==> src/rtl/regfile_sb.sv <==
// Register bank with two registered read ports, one write port, write-first bypass
// and a per-register scoreboard that stalls reads of registers still awaiting writeback.
module regfile_sb #(
    parameter int DATA_WIDTH     = 16,
    parameter int ADDR_WIDTH     = 3,
    parameter bit ZERO_REG       = 1'b0,
    parameter bit RESET_IDENTITY = 1'b1
) (
    input  logic                       clock,
    input  logic                       reset,
    input  logic                       readEnable,
    input  logic [ADDR_WIDTH-1:0]      rs,
    input  logic [ADDR_WIDTH-1:0]      rt,
    output logic [DATA_WIDTH-1:0]      data1,
    output logic [DATA_WIDTH-1:0]      data2,
    output logic                       stall,
    input  logic                       RegWrite,
    input  logic [ADDR_WIDTH-1:0]      rd,
    input  logic [DATA_WIDTH-1:0]      dataToWrite,
    input  logic                       issueValid,
    input  logic [ADDR_WIDTH-1:0]      issueRd,
    output logic [(2**ADDR_WIDTH)-1:0] pending
);

    localparam int DEPTH = 2**ADDR_WIDTH;

    logic [DATA_WIDTH-1:0] regs [DEPTH];
    logic [DATA_WIDTH-1:0] value1;
    logic [DATA_WIDTH-1:0] value2;
    logic [DEPTH-1:0]      next_pending;
    logic                  write_en;
    logic                  busy1;
    logic                  busy2;

    function automatic logic is_zero(input logic [ADDR_WIDTH-1:0] idx);
        return ZERO_REG && (idx == '0);
    endfunction

    // Read value seen by decode: hardwired zero first, then the in-flight write, then storage.
    function automatic logic [DATA_WIDTH-1:0] read_value(input logic [ADDR_WIDTH-1:0] idx);
        if (is_zero(idx))
            return '0;
        else if (RegWrite && (rd == idx))
            return dataToWrite;
        else
            return regs[idx];
    endfunction

    // A writeback landing this cycle satisfies the dependency on its register.
    function automatic logic is_busy(input logic [ADDR_WIDTH-1:0] idx);
        return pending[idx] && !(RegWrite && (rd == idx));
    endfunction

    always_comb begin
        write_en = RegWrite && !is_zero(rd);
        value1   = read_value(rs);
        value2   = read_value(rt);
        busy1    = is_busy(rs);
        busy2    = is_busy(rt);
        stall    = readEnable && (busy1 || busy2);
    end

    // A new issue outranks a same-cycle writeback so the newer producer stays tracked.
    always_comb begin
        next_pending = pending;
        for (int i = 0; i < DEPTH; i++) begin
            if (issueValid && (issueRd == ADDR_WIDTH'(i)) && !is_zero(issueRd))
                next_pending[i] = 1'b1;
            else if (RegWrite && (rd == ADDR_WIDTH'(i)))
                next_pending[i] = 1'b0;
        end
    end

    always_ff @(posedge clock) begin
        if (reset) begin
            for (int i = 0; i < DEPTH; i++)
                regs[i] <= RESET_IDENTITY ? DATA_WIDTH'(i) : '0;
            pending <= '0;
            data1   <= '0;
            data2   <= '0;
        end else begin
            if (write_en)
                regs[rd] <= dataToWrite;
            if (readEnable && !stall) begin
                data1 <= value1;
                data2 <= value2;
            end
            pending <= next_pending;
        end
    end

endmodule

==> config.mk <==
export PLATFORM = ihp-sg13g2
export DESIGN_NAME = regfile_sb
export DESIGN_NICKNAME = d
export VERILOG_FILES = /design/src/rtl/regfile_sb.sv
export SDC_FILE = /design/constraint.sdc
export NUM_CORES = 1
export LEC_CHECK = 0
export BUFFER_PORTS_ARGS = -buffer_cell sg13g2_buf_2
export CORE_MARGIN = 17
export CORE_UTILIZATION = 30
export CTS_CLUSTER_SIZE = 8
export DETAILED_ROUTE_END_ITERATION = 6
export PLACE_DENSITY = 0.49
export SYNTH_ARGS = -nofsm -noshare
export SYNTH_HDL_FRONTEND = slang
export SYNTH_SLANG_ARGS = --single-unit
==> constraint.sdc <==
create_clock -name clock -period 1.8 [get_ports clock]
set_input_delay 0.09 -clock clock [delete_from_list [all_inputs] [get_ports clock]]
set_output_delay 0.09 -clock clock [all_outputs]
set_load 0.02 [all_outputs]
# After elaboration in Yosys (flattened, before gate mapping)
# Memories as Yosys holds them, arrays and structs flattened. A register that Yosys moved wholly into a read port is not among the register bits.
# Cells that the tools add are included.
[classes] eq_ne=16 magnitude_cmp=2 n_reduce_logical=37 muxes=28
[op_table] cell="$eq A3 B3 Y1 const B" n=8
[op_table] cell="$mux W1" n=24
[op_table] cell="$logic_and A1 B1 Y1" n=22
[op_table] cell="$mux W16" n=1
[op_table] cell="$reduce_bool A2 Y1" n=8
[op_table] cell="$reduce_or A16 Y1" n=1
[op_table] cell="$eq A3 B2 Y1 const B" n=4
[op_table] cell="$lt A3 B4 Y1 const B" n=2
[op_table] cell="$bmux W1 S3" n=2
[op_table] cell="$eq A3 B1 Y1 const B" n=2
[op_table] cell="$eq A3 B3 Y1" n=2
[op_table] cell="$logic_not A3 Y1" n=2
[op_table] cell="$logic_not A1 Y1" n=3
[op_table] cell="$mux W3" n=1
[op_table] cell="$logic_or A1 B1 Y1" n=1
[totals] inputBits=33 elab_cells=92 out_inout_bits=41 mem_bits_rw=128 reg_bits=8 n_memories=1
[memory_table] name="regs" words=8 word_bits=16 read_ports=2 rd_clocked_by_memory_dff=2 wr=8 line="27" text="logic [DATA_WIDTH-1:0] regs [DEPTH];"

# Logic depth before layout (Yosys ltp)
# Gate-level depths: netlist of the first run.
[depth] ltp_word=8 depth_mapped=8 depth_no_buf=5

# Least setup slack after synthesis of the first run
# OpenSTA, ideal clock, no wires.
[synth_path] path_kind="register to register" from="reg pending[5]" to="reg data2[3] (read register of regs)" setup_time_ns=0.126 arrival_time_ns=1.103 t_required_ns=1.674 period_less_slack_ns=1.229 slack_ns=0.571 n_path_buf=2 path_stages_with_launch=8 cell_sequence="dfrbpq_1 -> mux4_1 -> mux2_1 -> a221oi_1 -> buf_8 -> buf_8 -> nand3b_1 -> a21oi_1"
[synth_via] elab_chain_cells=7 word_cells_on_any_way=10 classes_between="mux: 4; reduce/logical: 6"
[synth_rtl] element="start, declared" line="22" text="output logic [(2**ADDR_WIDTH)-1:0] pending"
[synth_rtl] element="start signal, assigned" line="88" text="pending <= next_pending;"
[synth_rtl] element="$bmux W1 S3" line="51" text="return pending[idx] && !(RegWrite && (rd == idx));"
[synth_rtl] element="$mux W1 (implied by the code)" line="51"
[synth_rtl] element="$logic_and A1 B1 Y1" line="51"
[synth_rtl] element="$logic_or A1 B1 Y1 (*)" line="60" text="stall = readEnable && (busy1 || busy2);"
[synth_rtl] element="$logic_and A1 B1 Y1 (*)" line="60"
[synth_rtl] element="$logic_not A1 Y1 (*)" line="84" text="if (readEnable && !stall) begin"
[synth_rtl] element="$logic_and A1 B1 Y1 (*)" line="84"
[synth_rtl] element="end, declared" line="15" text="output logic [DATA_WIDTH-1:0] data2,"
# Mark *: on every way between the ends. The rest lies on a longest branch, timed or not. The select of a mux whose other input is x is not followed.
# A chain may end at the register's enable or synchronous reset.

==> impl_metrics.yaml, run 1 <==
sta:
  slew_viol_final: 0
  maxSlewHeadroom_pct: 84.03
  drv_fanout: 1
  rsz0062_at_grt: "false"
  setup_violations: 0
  finalHoldViolCount: 0
  layout_setup_ws_ps: 199.9
  fin_crit_sh_pct: 88.90
  fin_tns_setup_ps: 0
  worst-slew-pin-transition_ps: 400.5
  period_needed_ps: 1600
  max_clock_freq_mhz: 625.0
  skew_ps: 13.00
cells_and_area:
  area_delta_synth_final_pct: 22.32
  nets: 1258
  layout-drive-gt1-share_pct: 12.02
  multiInputGateArea_um2: 7132
  seqCellArea_um2: 8230
  fill_cells: 3546
  fin_util_pct: 37.24
  instances_no_fill: 1231
  num_antenna_cells: 0
power_and_ir_drop:
  vdd_ir_drop_max_uv: 20680
  p_leak_nw: 2267
  p_per_area_nw_per_um2: 478.5
  totalPowerFinal_mw: 9.883
drt:
  dr.pass1.iters: 4
  wl_metal4_um: 663
  drc: 0
  metal2_length_um: 18700
  ant_nets: 0
  avgViaCountPerCell: 5.924
  num_vias: 7293
  metal3_length_um: 18860
  drt_iter0_markers: 354
  highest_layer: "Metal4"
  wl_per_cell_um: 31.06
  drt_wl_total_um: 38230
setup_path:
  path_delay_family: "buffers and inverters"
  slowest_stage: "dlygate4sd3_1"
  critPathCaptureType: "flip-flop"
  critPathKind: "primary input to flip-flop"
  crit_arrival_ps: 1860
  cp.required_ps: 2060
  crit_buf_inv: 5
  critPathMaxFanout: 8
  crit_chain: "dlygate4sd3_1 > buf_2 > buf_1 > a21oi_1 > buf_2 > nand2_1 > o21ai_1 > dlygate4sd3_1"
  start_kind: "primary input"
  critPathMaxStageDelay_ps: 390
run:
  max_cap_violations: 0
placed_design:
  dp_worst_setup_slack_ps: 189.7
  hpwl_um: 29830
  gp_congestion: 0.4545
  dp.cells: 1151
  portBuffers: 73
synth:
  synthTopCellsByArea: "dfrbpq_1, mux4_1, a22oi_1"
  netlist_area_um2: 16890
  ys_seq_area_share_pct: 48.75
  syn_inst: 876
  avgSynthCellArea_um2: 19.28
  ys_ff_latch: 168
  yosys_warnings: 1
  synth_area_leader_cell: "dfrbpq_1"
  synth_top_cell_area_share_pct: 48.75
  ys_types: 30
min_path:
  min_path_type: "primary input to flip-flop"
global_route:
  grt_pass1_wl_um: 58110
  antenna_found_initial: 0
  grt_pass1_vias: 8062
  grt_max_degree: 17
  gr-usage-all-layers_pct: 6.968
  grt-ovfl-total: 0
floorplanning:
  initial_core_util_pct: 30.45
  die_area_um2: 73580
  coreArea_um2: 55460
  fp-row-count: 62
  taps: 0
  ios: 74
  die_w_um: 271.3
  die_height_um: 271.3
cts:
  htree_levels: 5
  clk_pin_slew_ps: 30
  numCtsBuffers: 49
  cts_resized: 0
  clock_path_buffers: 3
  clk-insertion-delay-late_ps: 380
  cts_root_buf: "buf_8"
  tritoncts: "built"
  clock_sink_count: 168
outcome:
  outcome: "complete, but fails checks"
  violations: "max-fanout violations"
## worst paths after layout
check                          start                 endpoint  slack [ps]  depth (start not counted)
max                            reset  pending[6]$_SDFFE_PP0P_         200                          8
min reg2reg    data2[7]$_SDFFE_PP0P_    data2[7]$_SDFFE_PP0P_         300                          2
min                   dataToWrite[6]    data1[6]$_SDFFE_PP0P_          60                          4
max reg2reg  pending[2]$_SDFFE_PP0P_    data2[0]$_SDFFE_PP0P_         320                          8
## state kept, by name, indices dropped and copies added (netlist names)
name and cells:
data1 16, data2 16, pending 8, regs 128
## final cells by class
class                      count  area share, %
timing repair buffer         218          9.513
sequential                   168          39.85
multi-input combinational    517          34.53
inverter                     103          2.714
clock buffer                  49          7.282
clock inverter                 8         0.2108
tie                          168          5.903
## stage by stage
step / area, µm² / hold slack [ps]
3_5_place_dp: 18730 / 261.4
2_1_floorplan: 18100 / 171.5
3_3_place_gp: 18730 / 261.4
5_1_grt: 20660 / 28.11
6_report: 20660 / 62.32
4_1_cts: 20660 / 26.14
## timing repair
item	4_1_cts	5_1_grt
hold buffers	23	0
setup buffers	0	0
hold endpoints to repair	63	0
## cell families (layout without fill, tap and decap cells)
logic type | count (synthesis) | after routing | share of synthesized area (%)
AO/OA/AOI/OAI | 205 | 205 | 13.26
XOR/XNOR | 6 | 6 | 0.5159
buffers and inverters | 190 | 378 | 8.984
flip-flops | 168 | 168 | 48.75
multiplexers | 70 | 70 | 15.56
other | 1 | 168 | 0.04299
AND/OR/NAND/NOR | 236 | 236 | 12.89
## worst register-to-register path, stage by stage, from the launching register on
cell	delay, ps
dfrbpq_1	210
mux4_1	200
mux2_1	140
a221oi_1	220
buf_8	150
buf_2	90
buf_1	150
nand3b_1	120
a21oi_1	70
## synthesized netlist by cell type
| master | instances |
|---|---|
| a21o_1 | 2 |
| a21oi_1 | 64 |
| a21oi_2 | 3 |
| a221oi_1 | 33 |
| a22oi_1 | 99 |
| and2_1 | 3 |
| and4_1 | 2 |
| buf_1 | 51 |
| buf_16 | 1 |
| buf_2 | 19 |
| buf_4 | 1 |
| buf_8 | 15 |
| dfrbpq_1 | 168 |
| inv_1 | 103 |
| mux2_1 | 2 |
| mux4_1 | 68 |
| nand2_1 | 80 |
| nand2b_1 | 60 |
| nand2b_2 | 1 |
| nand3_1 | 5 |
| nand3b_1 | 32 |
| nand4_1 | 2 |
| nor2_1 | 7 |
| nor2_2 | 1 |
| nor2b_1 | 37 |
| nor3_2 | 4 |
| nor4_2 | 2 |
| o21ai_1 | 4 |
| tiehi | 1 |
| xnor2_1 | 6 |
## power breakdown
part	total (mW)	internal, mW	switching [mW]
registers	5.18	5.13	0.0422
clock network	3.94	2.65	1.28
logic	0.770	0.379	0.391
## cells in the final DEF (no fill, tap or decap), drive strengths merged, types with 23 or more instances in the layout
master and n:
nand2b 61, a21oi 67, nor2b 37, tiehi 168
dlygate4sd3 23, inv 111, nand2 80, nand3b 32
a22oi 99, mux4 68, a221oi 33, dfrbpq 168
buf 244
## layer usage
metal	vias up	global-route usage, %
Metal2	3346	15.65
Metal1	3866	-
Metal4	0	0.02918
Metal5	-	0
Metal3	81	12.46
No activity file was read; power rests on OpenSTA's default activity.
==> run 2: changes to the inputs <==
- clock period: 1.8 -> 1.79 ns (I/O delays scaled with it)
==> run 2 against run 1 <==
The flow still finishes with violations (max-fanout violations). Total power rose by 0.46%. Clock power barely moved. Die area unchanged. Register-to-register slack improved by 20 ps. Hold slack got worse by 24 ps. Sequential power is essentially flat. Via count about the same. Flip-flop and latch count unchanged. Largest power group unchanged.
==> impl_metrics.yaml, run 2 (synthesis results as in run 1) <==
drt:
  drc: 0
  wl_per_cell_um: 30.98
  metal3_length_um: 19190
  drt_iter0_markers: 344
  highest_layer: "Metal5"
  metal2_length_um: 18310
  wl_metal4_um: 563
  num_vias: 7290
  drt_wl_total_um: 38110
  dr.pass1.iters: 5
  ant_nets: 0
  avgViaCountPerCell: 5.927
cells_and_area:
  largest_reg_flops: 128
  layout-drive-gt1-share_pct: 11.71
  area_delta_synth_final_pct: 22.30
  num_antenna_cells: 0
  final_cell_mix: "dfrbpq_1, tiehi, inv_1, buf_1, a22oi_1"
  largest_register: "regs"
  reg_top3: "regs: 128 flops, data1: 16 flops, data2: 16 flops"
  nets: 1257
setup_path:
  crit_chain: "mux4_1 > mux2_1 > a221oi_1 > buf_8 > buf_1 > nand3b_1 > a21oi_1"
  reg2reg_slack_ps: 340
  slowest_stage: "dfrbpq_1"
  critPathCaptureType: "flip-flop"
  reg2regPathDepth: 7
  critPathMaxStageDelay_ps: 220
  crit_buf_inv: 2
  r2r_start: "pending[1]$_SDFFE_PP0P_"
  cp.required_ps: 2040
  path_delay_family: "multiplexers"
  start_kind: "flip-flop"
  crit_arrival_ps: 1700
  critPathKind: "flip-flop to flip-flop"
  r2r_end: "data2[11]$_SDFFE_PP0P_"
  crit_start: "pending[1]$_SDFFE_PP0P_"
  critPathMaxFanout: 8
power_and_ir_drop:
  vdd_ir_drop_max_uv: 4506
  p_per_area_nw_per_um2: 480.8
  totalPowerFinal_mw: 9.929
  p_leak_nw: 2269
min_path:
  holdPathEnd: "regs[7][6]$_SDFFCE_PN0P_"
  min_path_type: "primary input to flip-flop"
  min-delay-start: "reset"
  holdPathStages: 4
global_route:
  grt-ovfl-total: 0
  antenna_found_initial: 0
  grt_pass1_wl_um: 57960
  gr-usage-all-layers_pct: 6.957
  grt_pass1_vias: 7931
  grt_max_degree: 17
cts:
  numCtsBuffers: 49
  clock_path_buffers: 3
  cts_root_buf: "buf_8"
  hold_buffers: 22
  clk_pin_slew_ps: 30
  tritoncts: "built"
  cts_setup_buffers: 0
  clk-insertion-delay-late_ps: 380
  clock_sink_count: 168
  cts_resized: 0
  htree_levels: 5
outcome:
  outcome: "complete, but fails checks"
  violations: "max-fanout violations"
run:
  max_cap_violations: 0
sta:
  max_clock_freq_mhz: 688.0
  drv_fanout: 1
  fin_crit_sh_pct: 81.20
  fin_tns_setup_ps: 0
  worst-slew-pin-transition_ps: 421.7
  setup_violations: 0
  skew_ps: 11.03
  rsz0062_at_grt: "false"
  slew_viol_final: 0
  period_needed_ps: 1454
  maxSlewHeadroom_pct: 83.18
  finalHoldViolCount: 0
placed_design:
  gp_congestion: 0.4542
  portBuffers: 73
  hpwl_um: 29790
floorplanning:
  die_area_um2: 73580
  taps: 0
  die_w_um: 271.3
  ios: 74
  initial_core_util_pct: 30.45
  fp-row-count: 62
  die_height_um: 271.3
  coreArea_um2: 55460
==> run 2: worst max-delay path by stage <==
stage | cells after the start | slack, ps | to
after floorplan | 7 | 560 | data2[3]$_SDFFE_PP0P_
after global placement | 8 | 50 | data1[6]$_SDFFE_PP0P_
after detailed placement | 8 | 30 | data1[6]$_SDFFE_PP0P_
after CTS | 7 | 320 | data2[11]$_SDFFE_PP0P_
after global routing | 8 | 210 | data2[1]$_SDFFE_PP0P_
final | 7 | 340 | data2[11]$_SDFFE_PP0P_
==> run 2: per-layer routing <==
layer | up-vias | global-route usage [%]
Metal5 | - | 0
Metal1 | 3861 | -
Metal2 | 3341 | 15.25
Metal3 | 86 | 12.68
Metal4 | 2 | 0.09920
==> run 2: area by class of cell <==
type                       instances  area (µm²)
clock buffer                      49        1504
clock inverter                     8       43.55
fill                            3532       34810
inverter                         103       560.7
multi-input combinational        517        7132
sequential                       168        8230
tie                              168        1219
timing repair buffer             217        1961
==> run 2: tightest hold or removal path, cell delays in order <==
cell and delay, ps:
buf_2 100, a21oi_2 70, a22oi_1 90, inv_1 40
==> run 2: through the flow <==
stage / instances / utilization (%) / hold slack (ps) / setup slack [ps] / area, µm²
global placement: 1151 / 33.80 / 266.3 / 50.53 / 18740
detailed placement: 1151 / 33.80 / 262.9 / 31.81 / 18740
finish: 1230 / 37.24 / 38.56 / 336.4 / 20650
CTS: 1230 / 37.24 / 22.40 / 318.4 / 20650
global route: 1230 / 37.24 / 4.653 / 209.0 / 20650
floorplan: 1043 / - / 171.0 / 561.3 / 18100
==> run 2: power breakdown <==
group | internal, mW | switching, mW
Combinational | 0.383 | 0.389
Sequential | 5.16 | 0.0432
Clock | 2.67 | 1.28
Total | 8.21 | 1.72
==> run 3: changes to the inputs <==
- clock period: 1.79 -> 1.4 ns (I/O delays scaled with it)
==> run 3 against run 2 <==
The flow still finishes with violations (max-fanout violations). Maximum frequency rose by 5.0%. Sequential power rose by 28%. Sequential share of layout area fell by 0.87 points. Flip-flop and latch count did not move. Setup slack got worse by 320 ps. First-iteration DRC count fell by 8.7%. Count of clock-buffer cells in the layout did not move. Non-clock buffer count rose by 22. Register-to-register slack got worse by 320 ps. Wire length fell by 0.23%. Cell area rose by 2.4%. Cell count rose by 1.8%. Highest routed layer is now Metal4.
==> impl_metrics.yaml, run 3 (synthesis results as in run 1) <==
sta:
  maxSlewHeadroom_pct: 86.05
  layout_setup_ws_ps: 15.19
  max_clock_freq_mhz: 722.1
  skew_ps: 7.738
  slew_viol_final: 0
  setup_violations: 0
  fin_crit_sh_pct: 98.91
  rsz0062_at_grt: "true"
  finalHoldViolCount: 0
  drv_fanout: 1
  period_needed_ps: 1385
  worst-slew-pin-transition_ps: 349.7
cts:
  clk-insertion-delay-late_ps: 380
  tritoncts: "built"
  clock_sink_count: 168
  numCtsBuffers: 49
  clock_path_buffers: 3
  htree_levels: 5
  cts_root_buf: "buf_8"
  clk_pin_slew_ps: 30
power_and_ir_drop:
  p_leak_nw: 2250
  totalPowerFinal_mw: 12.79
  pwr-share-comb_pct: 8.5
  clkPwrFrac_pct: 39.5
  p_switching_mw: 2.214
  vdd_ir_drop_max_uv: 7244
  power_switching_share_pct: 17.31
  p_seq_share_pct: 52.0
  intPower_mw: 10.57
  p_per_area_nw_per_um2: 604.9
global_route:
  antenna_found_initial: 0
  grt_pass1_vias: 8025
  grt_max_degree: 17
  gr-usage-all-layers_pct: 6.891
  grt-ovfl-total: 0
  grt_pass1_wl_um: 57730
drt:
  ant_nets: 0
  highest_layer: "Metal4"
  metal3_length_um: 18780
  drc: 0
  drt_iter0_markers: 314
  avgViaCountPerCell: 5.986
  metal2_length_um: 18470
  num_vias: 7495
  dr.pass1.iters: 5
  wl_per_cell_um: 30.37
  drt_wl_total_um: 38020
  wl_metal4_um: 770
setup_path:
  r2r_end: "data2[6]$_SDFFE_PP0P_"
  reg2reg_slack_ps: 20
  crit_buf_inv: 2
  critPathKind: "flip-flop to flip-flop"
  crit_start: "pending[7]$_SDFFE_PP0P_"
  cp-endpoint: "data2[6]$_SDFFE_PP0P_"
  critPathMaxStageDelay_ps: 210
  cp.depth: 7
  start_kind: "flip-flop"
  critPathMaxFanout: 5
  slowest_stage: "a221oi_1"
  crit_chain: "mux4_1 > mux2_1 > a221oi_1 > buf_8 > buf_2 > nand3b_1 > a21oi_1"
  reg2regPathDepth: 7
  crit_arrival_ps: 1620
  cp.required_ps: 1640
  path_delay_family: "multiplexers"
  critPathCaptureType: "flip-flop"
  r2r_start: "pending[7]$_SDFFE_PP0P_"
cells_and_area:
  nets: 1279
  mostFrequentLayoutCell: "tiehi"
  layout-drive-gt1-share_pct: 14.46
  reg_top3: "regs: 128 flops, data1: 16 flops, data2: 16 flops"
  area_delta_synth_final_pct: 25.20
  fill_cells: 3505
  largest_reg_flops: 128
  num_antenna_cells: 0
  largest_register: "regs"
  final_cell_mix: "tiehi, dfrbpq_1, inv_1"
floorplanning:
  die_height_um: 271.3
  fp-row-count: 62
  initial_core_util_pct: 30.45
  ios: 74
  die_area_um2: 73580
  taps: 0
  die_w_um: 271.3
  coreArea_um2: 55460
outcome:
  outcome: "complete, but fails checks"
  violations: "max-fanout violations"
min_path:
  min_path_type: "primary input to flip-flop"
placed_design:
  portBuffers: 73
  hpwl_um: 29730
  gp_congestion: 0.4548
  dp_worst_setup_slack_ps: -73.97
run:
  max_cap_violations: 0
run 3: worst min path at each step:
stage / start / to / cells past startpoint
final: dataToWrite[6] / data1[6]$_SDFFE_PP0P_ / 4
after CTS: dataToWrite[6] / data1[6]$_SDFFE_PP0P_ / 4
after floorplan: issueRd[0] / pending[6]$_SDFFE_PP0P_ / 1
after global routing: dataToWrite[6] / data1[6]$_SDFFE_PP0P_ / 4
after global placement: issueRd[0] / pending[6]$_SDFFE_PP0P_ / 2
after detailed placement: issueRd[0] / pending[6]$_SDFFE_PP0P_ / 2
run 3: through the flow:
| stage | instances | setup TNS (ps) | cell area, µm² | util [%] | hold slack [ps] |
|---|---|---|---|---|---|
| floorplan | 1043 | 0 | 18100 | - | 151.5 |
| global placement | 1168 | -634.1 | 19000 | 34.26 | 251.2 |
| detailed placement | 1168 | -653.3 | 19000 | 34.26 | 250.9 |
| CTS | 1248 | 0 | 20930 | 37.74 | 2.904 |
| global route | 1252 | -1047 | 21140 | 38.12 | 9.342 |
| finish | 1252 | 0 | 21140 | 38.12 | 23.45 |
run 3: repair_timing:
item | in CTS | in global routing
pin swaps | 1 | 15
gates resized for setup | 5 | 20
setup buffers | 1 | 4
hold buffers | 22 | 0
setup endpoints to repair | 1 | 26
hold endpoints to repair | 69 | 0
run 3: layout make-up:
type | instances | area (µm²) | share of cell area (%)
Clock buffer | 49 | 1504 | 7.115
Clock inverter | 8 | 43.55 | 0.2060
Inverter | 103 | 560.7 | 2.652
Multi-Input combinational cell | 517 | 7143 | 33.79
Sequential cell | 168 | 8241 | 38.98
Tie cell | 168 | 1219 | 5.767
Timing Repair Buffer | 239 | 2429 | 11.49
run 3: routing by layer:
metal / vias to the layer above / global-route usage [%]
Metal1: 3911 / -
Metal2: 3455 / 15.37
Metal4: 0 / 0.09920
Metal5: - / 0
Metal3: 129 / 12.35
run 3: worst register-to-register path, stage by stage (launching register included):
cell and delay [ps]:
dfrbpq_2 200, mux4_1 190, mux2_1 130, a221oi_1 210, buf_8 150, buf_2 90, nand3b_1 180, a21oi_1 110
run 3: power by group through the flow:
stage,Combinational [mW],Sequential [mW],Clock [mW]
3_3_place_gp,0.990,6.71,0
6_report,1.08,6.65,5.05
3_5_place_dp,0.992,6.71,0
2_1_floorplan,0.721,6.71,0
5_1_grt,1.17,6.66,5.37
4_1_cts,1.03,6.65,5.13
